## config.mk

```make
export PLATFORM = ihp-sg13g2
export DESIGN_NAME = cix32_pipe_ctrl
export DESIGN_NICKNAME = d
export VERILOG_FILES = /design/src/rtl/cix32_pipe_ctrl_pkg.sv /design/src/rtl/cix32_sat_counter.sv /design/src/rtl/cix32_pipe_ctrl.sv
export SDC_FILE = /design/constraint.sdc
export NUM_CORES = 1
export LEC_CHECK = 0
export ABC_AREA = 0
export BUFFER_PORTS_ARGS = -buffer_cell sg13g2_buf_2
export CORE_UTILIZATION = 49
export DETAILED_ROUTE_END_ITERATION = 10
export PLACE_DENSITY = 0.83
export SETUP_SLACK_MARGIN = 0.3
export SKIP_CTS_REPAIR_TIMING = 1
export SYNTH_ARGS = -nofsm -noshare
export SYNTH_HDL_FRONTEND = slang
export SYNTH_HIERARCHICAL = 1
export SYNTH_SLANG_ARGS = --single-unit
export TNS_END_PERCENT = 1
```

## constraint.sdc

```tcl
create_clock -name clk -period 1.45 [get_ports clk]
set_input_delay 0.29 -clock clk [delete_from_list [all_inputs] [get_ports clk]]
set_output_delay 0.29 -clock clk [all_outputs]
set_load 0.02 [all_outputs]
```

## src/rtl/cix32_pipe_ctrl_pkg.sv

```systemverilog
// cix32_defines: shared pipe-control state type, stage indices and stall-point helper.
package cix32_defines;

    typedef enum logic [1:0] {
        PS_RUN      = 2'd0,
        PS_REDIRECT = 2'd1,
        PS_DRAIN    = 2'd2
    } pipe_state_t;

    // Stage indices, oldest stage has the largest index
    localparam logic [2:0] STG_F    = 3'd0;
    localparam logic [2:0] STG_D    = 3'd1;
    localparam logic [2:0] STG_E    = 3'd2;
    localparam logic [2:0] STG_M    = 3'd3;
    localparam logic [2:0] STG_W    = 3'd4;
    localparam logic [2:0] STG_NONE = 3'd7;

    // Oldest stalled stage wins; STG_NONE when nothing is stalled.
    function automatic logic [2:0] stall_point(
        input logic stall_f,
        input logic stall_d,
        input logic stall_e,
        input logic stall_m
    );
        logic [2:0] s;
        s = STG_NONE;
        if (stall_m) begin
            s = STG_M;
        end else if (stall_e) begin
            s = STG_E;
        end else if (stall_d) begin
            s = STG_D;
        end else if (stall_f) begin
            s = STG_F;
        end
        return s;
    endfunction

endpackage

```

## src/rtl/cix32_sat_counter.sv

```systemverilog
// cix32_sat_counter: event counter that sticks at all-ones instead of wrapping.
module cix32_sat_counter
#(
    parameter int unsigned CNT_WIDTH = 32
) (
    input  logic                 clk,
    input  logic                 clr,
    input  logic                 inc,
    output logic [CNT_WIDTH-1:0] count_o
);

    logic [CNT_WIDTH-1:0] count_q;
    logic [CNT_WIDTH-1:0] count_d;

    // Next count: advance on inc unless already saturated
    always_comb begin
        count_d = count_q;
        if (inc && (count_q != {CNT_WIDTH{1'b1}})) begin
            count_d = count_q + CNT_WIDTH'(1);
        end
    end

    // Count register with synchronous clear
    always_ff @(posedge clk) begin
        if (clr) begin
            count_q <= '0;
        end else begin
            count_q <= count_d;
        end
    end

    assign count_o = count_q;

endmodule

```

## src/rtl/cix32_pipe_ctrl.sv

```systemverilog
// cix32_pipe_ctrl: turns hazard-unit stall/flush requests into per-stage register
// enables and valid bits for the F/D/E/M/W pipe, and runs the fetch redirect handshake.
module cix32_pipe_ctrl
    import cix32_defines::*;
#(
    parameter int unsigned PC_WIDTH      = 32,
    parameter int unsigned CNT_WIDTH     = 32,
    parameter int unsigned FLUSH_BUBBLES = 2
) (
    input  logic                 clk,
    input  logic                 rst,
    input  logic                 stall_fetch_i,
    input  logic                 stall_decode_i,
    input  logic                 stall_execute_i,
    input  logic                 stall_memory_i,
    input  logic                 flush_i,
    input  logic [PC_WIDTH-1:0]  redirect_pc_i,
    input  logic                 fetch_valid_i,
    input  logic                 redirect_ready_i,
    output logic                 en_fd_o,
    output logic                 en_de_o,
    output logic                 en_em_o,
    output logic                 en_mw_o,
    output logic                 valid_d_o,
    output logic                 valid_e_o,
    output logic                 valid_m_o,
    output logic                 valid_w_o,
    output logic                 redirect_valid_o,
    output logic [PC_WIDTH-1:0]  redirect_pc_o,
    output logic [CNT_WIDTH-1:0] stall_cnt_o,
    output logic [CNT_WIDTH-1:0] flush_cnt_o
);

    localparam logic [3:0] BUBBLE_LOAD = 4'(FLUSH_BUBBLES);

    pipe_state_t         state_q;
    pipe_state_t         state_d;
    logic [3:0]          bubble_q;
    logic [3:0]          bubble_d;
    logic [PC_WIDTH-1:0] redirect_pc_q;
    logic [PC_WIDTH-1:0] redirect_pc_d;

    logic valid_d_q;
    logic valid_d_d;
    logic valid_e_q;
    logic valid_e_d;
    logic valid_m_q;
    logic valid_m_d;
    logic valid_w_q;
    logic valid_w_d;

    logic [2:0] stall_pt;
    logic       any_stall;
    logic       fetch_ok;

    assign any_stall = stall_fetch_i | stall_decode_i | stall_execute_i | stall_memory_i;
    assign fetch_ok  = (state_q == PS_RUN);

    // Stall point and register enables. A fetch stall holds F/D just like a decode
    // stall. A flush overrides D/E stalls so the younger stages load bubbles, but an
    // M stall still freezes everything up to E/M. Enables are forced high in reset.
    always_comb begin
        stall_pt = stall_point(stall_fetch_i, stall_decode_i, stall_execute_i, stall_memory_i);
        if (flush_i) begin
            stall_pt = stall_memory_i ? STG_M : STG_NONE;
        end
        en_fd_o = 1'b1;
        en_de_o = 1'b1;
        en_em_o = 1'b1;
        en_mw_o = 1'b1;
        if (!rst) begin
            case (stall_pt)
                STG_M: begin
                    en_fd_o = 1'b0;
                    en_de_o = 1'b0;
                    en_em_o = 1'b0;
                end
                STG_E: begin
                    en_fd_o = 1'b0;
                    en_de_o = 1'b0;
                end
                STG_D, STG_F: begin
                    en_fd_o = 1'b0;
                end
                default: begin
                end
            endcase
        end
    end

    // Next valid bits: held stages keep theirs, the stage just past the stall point
    // takes a bubble, older stages advance; a flush kills whatever is in D and E.
    always_comb begin
        valid_d_d = valid_d_q;
        valid_e_d = valid_e_q;
        valid_m_d = valid_m_q;
        valid_w_d = valid_w_q;
        case (stall_pt)
            STG_M: begin
                valid_w_d = 1'b0;
            end
            STG_E: begin
                valid_m_d = 1'b0;
                valid_w_d = valid_m_q;
            end
            STG_D, STG_F: begin
                valid_e_d = 1'b0;
                valid_m_d = valid_e_q;
                valid_w_d = valid_m_q;
            end
            default: begin
                valid_d_d = fetch_valid_i & fetch_ok;
                valid_e_d = valid_d_q;
                valid_m_d = valid_e_q;
                valid_w_d = valid_m_q;
            end
        endcase
        if (flush_i) begin
            valid_d_d = 1'b0;
            valid_e_d = 1'b0;
        end
    end

    // Redirect FSM: a flush always (re)enters REDIRECT and captures the target; the
    // accepted redirect is followed by FLUSH_BUBBLES cycles of squashed fetch.
    always_comb begin
        state_d       = state_q;
        bubble_d      = bubble_q;
        redirect_pc_d = redirect_pc_q;
        if (flush_i) begin
            state_d       = PS_REDIRECT;
            redirect_pc_d = redirect_pc_i;
        end else begin
            case (state_q)
                PS_REDIRECT: begin
                    if (redirect_ready_i) begin
                        state_d  = PS_DRAIN;
                        bubble_d = BUBBLE_LOAD;
                    end
                end
                PS_DRAIN: begin
                    if (bubble_q <= 4'd1) begin
                        state_d = PS_RUN;
                    end else begin
                        bubble_d = bubble_q - 4'd1;
                    end
                end
                default: begin
                    state_d = PS_RUN;
                end
            endcase
        end
    end

    // FSM state, bubble counter and redirect target registers
    always_ff @(posedge clk) begin
        if (rst) begin
            state_q       <= PS_RUN;
            bubble_q      <= '0;
            redirect_pc_q <= '0;
        end else begin
            state_q       <= state_d;
            bubble_q      <= bubble_d;
            redirect_pc_q <= redirect_pc_d;
        end
    end

    // Per-stage valid bit registers
    always_ff @(posedge clk) begin
        if (rst) begin
            valid_d_q <= 1'b0;
            valid_e_q <= 1'b0;
            valid_m_q <= 1'b0;
            valid_w_q <= 1'b0;
        end else begin
            valid_d_q <= valid_d_d;
            valid_e_q <= valid_e_d;
            valid_m_q <= valid_m_d;
            valid_w_q <= valid_w_d;
        end
    end

    cix32_sat_counter #(
        .CNT_WIDTH (CNT_WIDTH)
    ) u_stall_cnt (
        .clk     (clk),
        .clr     (rst),
        .inc     (any_stall),
        .count_o (stall_cnt_o)
    );

    cix32_sat_counter #(
        .CNT_WIDTH (CNT_WIDTH)
    ) u_flush_cnt (
        .clk     (clk),
        .clr     (rst),
        .inc     (flush_i),
        .count_o (flush_cnt_o)
    );

    assign valid_d_o        = valid_d_q;
    assign valid_e_o        = valid_e_q;
    assign valid_m_o        = valid_m_q;
    assign valid_w_o        = valid_w_q;
    assign redirect_valid_o = (state_q == PS_REDIRECT);
    assign redirect_pc_o    = redirect_pc_q;

endmodule

```

==> out/metrics.csv, run 1 <==
stage,metric,value,unit
status,outcome,"finished, violations left",
status,failing checks,max-fanout violations,
setup_path,CP max stage cell,dfrbpq_1,
finish,share of cells above drive strength 1,26.1,%
pwr,LEAKAGE,0.478,uW
placed_design,Placer Congestion,0.565,
yosys,Compound-Gate Fraction of Synth Area,11.9,%
route,drt first pass iters,4,
yosys,Unique masters post-synth,33,
route,drt via density,5.22,
setup_path,cell mode on critical path,buf_2,
placed_design,placed instance area,12200,um^2
finish,register area,5240,um^2
floorplanning,Die ar.,31200,um^2
finish,area delta synth->final,34.8,%
yosys,number of synthesized register bits,106,
setup_path,CP Class,flop to flop,
yosys,xor/xnor share of the synthesized area,2.95,%
setup_path,crit-path cells,nand3_1 > nor4_2 > buf_2 > o21ai_1 > buf_2 > or3_2 > a21oi_2,
pwr,Pwr Density,528,nW/um^2
route,Vias,4878,
finish,"Core Util, Final",67.2,%
clock_network,Max Root-Sink Buffers,2,
placed_design,Port Buffer Count,144,
floorplanning,chip height,177,um
floorplanning,TAP cells,0,
timing,Final Hold Slack,0.169,ns
global_routing,largest net degree at the start of global routing,17,
timing,post-route clock period utilization,92.8,%
setup_path,CP Launch Type,flop,
timing,Slew HR,89.3,%
clock_network,Worst-Skew Late Latency,0.29,ns
job,Max Cap Violations,0,
timing,skew final,0.00404,ns
global_routing,global route total overflow,0,
route,routed wire length,19300,um
global_routing,vias in the first global route,4941,
global_routing,initial antenna violation count,0,
clock_network,H-tree depth,4,
setup_path,CP top delay family,simple AND/OR/NAND/NOR gates,
floorplanning,num rows,37,
clock_network,"Reg clk slew, reported paths",0.03,ns
finish,nets@finish,962,
timing,Slew @ Worst Pin,0.268,ns
yosys,Syn Area/Cell,16.6,um^2
yosys,multiplexer area fraction after synthesis,0,%
setup_path,Crit path required time,1.61,ns
route,wire per inst,20.7,um
pwr,peak supply drop,24.3,mV
global_routing,first-pass GRT wire length,30400,um
timing,RSZ-0062 raised after global routing,yes,
yosys,Gate Count Post-Synth,591,
yosys,mapped cell area,9830,um^2
clock_network,clock sink total,106,
timing,fin crit period,1.34,ns
global_routing,Tot GR Track Use,8.27,%
finish,most frequent cells in the layout,"buf_2, tiehi, dfrbpq_1, buf_1, a21oi_1",
timing,final hold violation count,0,
finish,Diodes inserted,0,
clock_network,TritonCTS clock tree,done,
finish,"commonest non-fill, non-tap cell in the layout",buf_2,
timing,max-slew violations,0,
yosys,Simple-Gate Fraction of Synth Area,27.6,%
finish,FILL cells,997,
clock_network,CTS Buf Count,17,
floorplanning,core area,19700,um^2
route,DRT iter0 DRCs,175,
route,"antenna viol nets, final",0,
timing,max-fanout violation count,1,
timing,Fmax,744,MHz
clock_network,Clock Tree Root,buf_8,
setup_path,Worst path max stage delay,0.23,ns
yosys,Yosys warning count,5,
floorplanning,I/O pin total,146,
setup_path,Worst Path Arrival,1.50,ns
floorplanning,die width,177,um
setup_path,CP Capture Type,flop,
finish,post-route cell area,13300,um^2
hold_path,Hold Path Class,input port to flop,
finish,Multi-input gate area,4190,um^2
yosys,largest family of logic cells by synthesized area,simple AND/OR/NAND/NOR gates,
floorplanning,Initial Util,49.8,%
yosys,"Seq/Total Area, Yosys",52.8,%
placed_design,dpl hpwl,15200,um
route,DRC viols,0,
timing,Final setup viols,0,
setup_path,Crit Path Max Fanout,8,
setup_path,Bufs and invs on worst path,2,
==> cells by family (layout without fill, tap and decap cells) <==
family,after synthesis,count (layout)
AND/OR/NAND/NOR,284,284
flip-flops,106,106
AO/OA/AOI/OAI,122,122
buffers and inverters,56,295
other,3,107
XOR/XNOR,20,20
==> cells in the mapped netlist, drive strengths merged <==
master	count	share of area, %
dfrbpq	106	53
a21oi	73	7.2
nand2	64	4.7
o21ai	45	4.2
nand2b	39	3.7
nor2	33	2.4
inv	29	1.6
buf	27	2.8
nand3	24	2.2
nand4	24	2.7
nor3	24	2.5
or3	24	3.4
and2	14	1.3
xnor2	10	1.5
xor2	10	1.5
nor2b	8	0.74
and3	7	0.90
nor4	7	1.1
or2	7	0.68
and4	6	0.96
a221oi	4	0.59
nand3b	3	0.39
tiehi	3	0.22
==> per-stage QoR <==
step	TNS (ns)	worst slack [ns]	power (uW)	std cells
after global placement	-0.0453	-0.0173	4430	882
after global routing	0	0.0144	7190	934
after detailed placement	-0.398	-0.0824	4430	883
after floorplan	0	0.0702	4290	695
after CTS	0	0.0591	7040	915
final	0	0.105	6990	934
==> layer usage <==
metal | wire (um) | track usage [%]
Metal5 | 0 | 0
Metal4 | 274 | 0
Metal3 | 8260 | 12.9
Metal2 | 10800 | 21.1
==> cell type report <==
cell class,count,area share (%)
inverters,29,1.20
multi-input cells,426,31.6
repair buffers,234,15.4
tie cells,107,5.86
flip-flops and latches,106,39.5
clock buffers,26,6.15
clock inverters,6,0.246
==> worst reg2reg max path, stage by stage (launching register included) <==
cell and delay (ns):
dfrbpq_1 0.23, nand3_1 0.17, nor4_2 0.18, buf_2 0.14
o21ai_1 0.10, buf_2 0.14, or3_2 0.18, a21oi_2 0.08
==> report_power, final <==
group / internal [uW] / total (uW) / switching (uW)
combinational: 140 / 343 / 204
sequential: 4040 / 4070 / 28.4
clock: 1730 / 2580 / 851
total: 5910 / 6990 / 1080
==> sequential cells by signal (all words and copies together), names as in the netlist <==
signal,cells
redirect_pc_o,32
bubble_q,4
valid_w_o,1
valid_m_o,1
valid_d_o,1
u_stall_cnt/count_o,32
state_q,2
u_flush_cnt/count_o,32
valid_e_o,1
==> worst paths after layout <==
path | to | cells past startpoint | from | slack [ns]
max | u_stall_cnt/count_o[10] | 7 | u_stall_cnt/count_o[8] | 0.11
max reg2reg | u_stall_cnt/count_o[10] | 7 | u_stall_cnt/count_o[8] | 0.11
min | redirect_pc_o[6] | 3 | redirect_pc_i[6] | 0.17
min reg2reg | bubble_q[3] | 2 | bubble_q[3] | 0.29
Power figures use the tool's default switching activity.
==> run 2: changes to the inputs <==
==> constraint.sdc (replaced) <==
create_clock -name clk -period 1.45 [get_ports clk]
set_input_delay 0.0725 -clock clk [delete_from_list [all_inputs] [get_ports clk]]
set_output_delay 0.0725 -clock clk [all_outputs]
set_load 0.02 [all_outputs]
==> out/metrics.csv, run 2 (synthesized netlist as in run 1, its figures left out) <==
stage,metric,value,unit
status,outcome,"finished, violations left",
status,failing checks,max-fanout violations,
finish,post-route cell area,13900,um^2
global_routing,vias in the first global route,4965,
setup_path,Register-to-Register Path Depth,8,
pwr,LEAKAGE,0.459,uW
route,DRC viols,0,
timing,Final setup viols,0,
hold_path,Hold Path Class,input port to flop,
placed_design,dpl hpwl,15500,um
pwr,peak supply drop,7.59,mV
route,Vias,5277,
timing,post-route setup slack,0.0595,ns
placed_design,Port Buffer Count,144,
setup_path,CP Capture Type,flop,
route,drt via density,5.38,
finish,nets@finish,1010,
clock_network,Max Root-Sink Buffers,2,
route,"antenna viol nets, final",0,
timing,max-slew violations,0,
timing,post-route clock period utilization,95.9,%
clock_network,Worst-Skew Late Latency,0.30,ns
job,Max Cap Violations,0,
placed_design,pre-CTS worst setup slack,0.00230,ns
global_routing,initial antenna violation count,0,
timing,RSZ-0062 raised after global routing,yes,
floorplanning,core area,19700,um^2
timing,Slew HR,89.1,%
global_routing,Tot GR Track Use,8.60,%
route,drt first pass iters,4,
timing,skew final,0.00803,ns
timing,Slew @ Worst Pin,0.273,ns
placed_design,placed instance area,12100,um^2
route,DRT iter0 DRCs,254,
timing,max-fanout violation count,1,
setup_path,flop2flop setup slack,0.06,ns
global_routing,global route total overflow,0,
finish,share of cells above drive strength 1,24.7,%
clock_network,clock sink total,106,
timing,Final Hold Slack,0.000376,ns
placed_design,Placer Congestion,0.583,
setup_path,cell mode on critical path,buf_1,
timing,Fmax,719,MHz
setup_path,Worst path max stage delay,0.27,ns
route,routed wire length,22100,um
route,wire per inst,22.5,um
timing,fin crit period,1.39,ns
finish,most frequent cells in the layout,"buf_2, tiehi, buf_1",
setup_path,reg2reg start,u_flush_cnt/count_o[20],
setup_path,Critical Path End,u_flush_cnt/count_o[19],
pwr,Pwr Density,508,nW/um^2
floorplanning,die width,177,um
finish,Diodes inserted,0,
setup_path,reg-to-reg critical path endpoint,u_flush_cnt/count_o[19],
timing,Setup Total Neg Slack,0,ns
floorplanning,Die ar.,31200,um^2
clock_network,TritonCTS clock tree,done,
clock_network,H-tree depth,4,
setup_path,Crit Path Max Fanout,6,
global_routing,first-pass GRT wire length,31100,um
finish,"commonest non-fill, non-tap cell in the layout",buf_2,
timing,final hold violation count,0,
finish,area delta synth->final,41.2,%
floorplanning,I/O pin total,146,
clock_network,Clock Tree Root,buf_8,
floorplanning,Initial Util,49.8,%
floorplanning,chip height,177,um
floorplanning,TAP cells,0,
clock_network,CTS Buf Count,17,
setup_path,crit-path cells,and4_2 > nand4_1 > buf_1 > buf_1 > nand3_1 > buf_4 > xor2_1 > nor2_1,
setup_path,Worst Setup SP,u_flush_cnt/count_o[20],
setup_path,Worst Path Arrival,1.57,ns
setup_path,CP max stage cell,nand4_1,
clock_network,"Reg clk slew, reported paths",0.03,ns
setup_path,Crit path required time,1.63,ns
setup_path,CP Launch Type,flop,
global_routing,largest net degree at the start of global routing,17,
setup_path,CP Class,flop to flop,
placed_design,Post-Place Cells,872,
finish,Post-Layout Cell Count,981,
floorplanning,num rows,37,
[run 2: critical path: cells and delay by family (launching register included)]
family	cells	cell delay [ns]
simple gates	4	0.61
xor+xnor	1	0.11
buf+inv	3	0.35
flops	1	0.20
[run 2: layout make-up]
type	instances	area [um^2]
multi-input cells	426	4200
flip-flops and latches	106	5240
inverters	29	158
repair buffers	282	2670
clock buffers	25	807
tie cells	107	777
fillers	930	5860
clock inverters	6	32.7
[run 2: where the power goes]
part	total [uW]	switching, uW	internal (uW)
clock	2590	861	1730
sequential	4070	30.0	4040
combinational	402	217	184
total	7060	1110	5950
[run 2: worst min path at each step]
stage                                  from                 to  slack (ns)  cells past startpoint
after floorplan              stall_memory_i          valid_w_o        0.13                      1
after detailed placement  redirect_pc_i[15]  redirect_pc_o[15]        0.25                      3
after global routing       redirect_ready_i         state_q[0]       0.003                      4
after global placement    redirect_pc_i[31]  redirect_pc_o[31]        0.24                      3
final                      redirect_ready_i         state_q[0]      0.0004                      4
after CTS                 redirect_pc_i[15]  redirect_pc_o[15]       -0.06                      3
[run 2: metrics by stage]
stage | total power [uW] | util (%)
final | 7060 | 70.3
after floorplan | 4290 | -
after detailed placement | 4430 | 61.3
after global placement | 4420 | 61.3
after global routing | 7260 | 70.3
after CTS | 7030 | 65.6
[run 2: routing by layer]
metal   wire [um]  global-route usage (%)  share of wire, %
Metal3       9070                    13.6                41
Metal2      12000                    21.6                54
Metal4       1050                       0               4.8
Metal5         13                       0             0.059
==> run 3: changes to the inputs <==
--- a/config.mk
+++ b/config.mk
@@ -7,9 +7,9 @@
 export LEC_CHECK = 0
 export ABC_AREA = 0
 export BUFFER_PORTS_ARGS = -buffer_cell sg13g2_buf_2
-export CORE_UTILIZATION = 49
+export CORE_UTILIZATION = 50
 export DETAILED_ROUTE_END_ITERATION = 10
-export PLACE_DENSITY = 0.83
+export PLACE_DENSITY = 0.81
 export SETUP_SLACK_MARGIN = 0.3
 export SKIP_CTS_REPAIR_TIMING = 1
 export SYNTH_ARGS = -nofsm -noshare
==> constraint.sdc (replaced) <==
create_clock -name clk -period 1.3 [get_ports clk]
set_input_delay 0.065 -clock clk [delete_from_list [all_inputs] [get_ports clk]]
set_output_delay 0.065 -clock clk [all_outputs]
set_load 0.02 [all_outputs]
==> out/metrics.csv, run 3 (synthesized netlist as in run 1, its figures left out) <==
stage,metric,value,unit
finish,"commonest non-fill, non-tap cell in the layout",buf_2,
clock_network,H-tree depth,4,
route,routed wire length,22800,um
timing,max-fanout violation count,1,
pwr,LEAKAGE,0.412,uW
pwr,Tot Pwr,7880,uW
timing,skew final,0.00284,ns
route,DRT iter0 DRCs,297,
setup_path,CP top delay family,simple AND/OR/NAND/NOR gates,
route,drt first pass iters,4,
finish,area delta synth->final,42.6,%
hold_path,Hold Path End,state_q[0],
floorplanning,Initial Util,51.7,%
timing,Setup Total Neg Slack,-0.224,ns
global_routing,Tot GR Track Use,9.02,%
clock_network,Max Root-Sink Buffers,2,
setup_path,flop2flop setup slack,-0.04,ns
setup_path,reg-to-reg critical path endpoint,u_stall_cnt/count_o[23],
finish,post-route cell area,14000,um^2
finish,share of cells above drive strength 1,25.7,%
hold_path,hold path depth,4,
route,wire length on Metal2,13300,um
route,"antenna viol nets, final",0,
floorplanning,core area,19000,um^2
timing,RSZ-0062 raised after global routing,yes,
placed_design,Port Buffer Count,144,
floorplanning,I/O pin total,146,
clock_network,Clock Tree Root,buf_8,
floorplanning,Die ar.,30700,um^2
timing,post-route setup slack,-0.0399,ns
clock_network,Worst-Skew Late Latency,0.29,ns
timing,Fmax,746,MHz
global_routing,largest net degree at the start of global routing,17,
timing,max-slew violations,0,
route,Metal4 wire len,1060,um
hold_path,Hold Crit Start,redirect_ready_i,
setup_path,Register-to-Register Path Depth,7,
timing,Final setup viols,10,
status,outcome,"finished, violations left",
clock_network,clock sink total,106,
setup_path,CP Launch Type,flop,
clock_network,TritonCTS clock tree,done,
finish,Post-Layout Cell Count,991,
route,drt via density,5.51,
route,Max Used Layer,Metal5,
status,failing checks,"max-fanout violations, negative setup slack",
route,wire per inst,23.0,um
finish,nets@finish,1019,
setup_path,Worst Path Arrival,1.51,ns
pwr,peak supply drop,5.44,mV
timing,Final Hold Slack,0.00586,ns
setup_path,cell mode on critical path,nand4_1,
setup_path,CP Capture Type,flop,
floorplanning,TAP cells,0,
floorplanning,num rows,36,
clock_network,CTS Buf Count,17,
finish,most frequent cells in the layout,"buf_2, tiehi, buf_1",
global_routing,global route total overflow,0,
placed_design,Post-Place Cells,915,
placed_design,dpl hpwl,16500,um
finish,Diodes inserted,0,
setup_path,CP max stage cell,nor4_2,
timing,Slew @ Worst Pin,0.205,ns
setup_path,Worst path max stage delay,0.22,ns
global_routing,vias in the first global route,5056,
placed_design,Placer Congestion,0.578,
setup_path,Crit Path Max Fanout,5,
clock_network,"Reg clk slew, reported paths",0.03,ns
pwr,Pwr Density,562,nW/um^2
setup_path,reg2reg start,u_stall_cnt/count_o[4],
setup_path,Crit path required time,1.47,ns
setup_path,CP Class,flop to flop,
timing,final hold violation count,0,
setup_path,crit-path cells,nand4_1 > nor4_2 > buf_2 > buf_1 > nand4_1 > xor2_1 > nor2_1,
timing,Slew HR,91.8,%
global_routing,initial antenna violation count,0,
floorplanning,die width,175,um
setup_path,Bufs and invs on worst path,2,
global_routing,first-pass GRT wire length,32500,um
route,Vias,5458,
floorplanning,chip height,175,um
route,DRC viols,0,
timing,post-route clock period utilization,103,%
placed_design,placed instance area,12400,um^2
timing,fin crit period,1.34,ns
job,Max Cap Violations,0,
hold_path,Hold Path Class,input port to flop,
route,wire length on Metal3,8390,um
-- run 3: how the worst max path moves through the flow --
stage	startpoint	to	depth (start not counted)	slack, ns
finish	u_stall_cnt/count_o[4]	u_stall_cnt/count_o[23]	7	-0.04
global route	u_stall_cnt/count_o[4]	u_stall_cnt/count_o[13]	8	-0.10
CTS	u_flush_cnt/count_o[3]	u_flush_cnt/count_o[22]	6	-0.04
detailed placement	stall_execute_i	u_stall_cnt/count_o[11]	11	-0.06
global placement	stall_decode_i	u_stall_cnt/count_o[11]	11	-0.009
floorplan	u_flush_cnt/count_o[20]	u_flush_cnt/count_o[10]	6	-0.06
-- run 3: layout make-up --
cell class / count / area [um^2]
Clock buffer: 26 / 815
Clock inverter: 6 / 32.7
Fill cell: 840 / 4990
Inverter: 29 / 158
Multi-Input combinational cell: 426 / 4270
Sequential cell: 106 / 5240
Tie cell: 107 / 777
Timing Repair Buffer: 291 / 2730
-- run 3: through the flow --
stage	util (%)	setup slack (ns)
2_1_floorplan	-	-0.0646
3_3_place_gp	65.3	-0.00891
3_5_place_dp	65.3	-0.0583
4_1_cts	69.8	-0.0436
5_1_grt	73.7	-0.104
6_report	73.7	-0.0399
-- run 3: tightest hold or removal path: cells and delay by family --
kind | cells | cell delay, ns
simple gates | 1 | 0.03
buf+inv | 2 | 0.10
compound gates | 1 | 0.06
-- run 3: per-layer routing --
layer | up-vias | GRT usage [%]
Metal3 | 187 | 12.4
Metal5 | - | 0
Metal2 | 2461 | 25.1
Metal1 | 2807 | -
Metal4 | 3 | 0.0295
-- run 3: where the power goes --
| part | total (uW) | switching (uW) | internal, uW |
|---|---|---|---|
| clock network | 2880 | 948 | 1930 |
| logic | 466 | 260 | 205 |
| registers | 4530 | 25.5 | 4500 |
| total | 7880 | 1230 | 6640 |
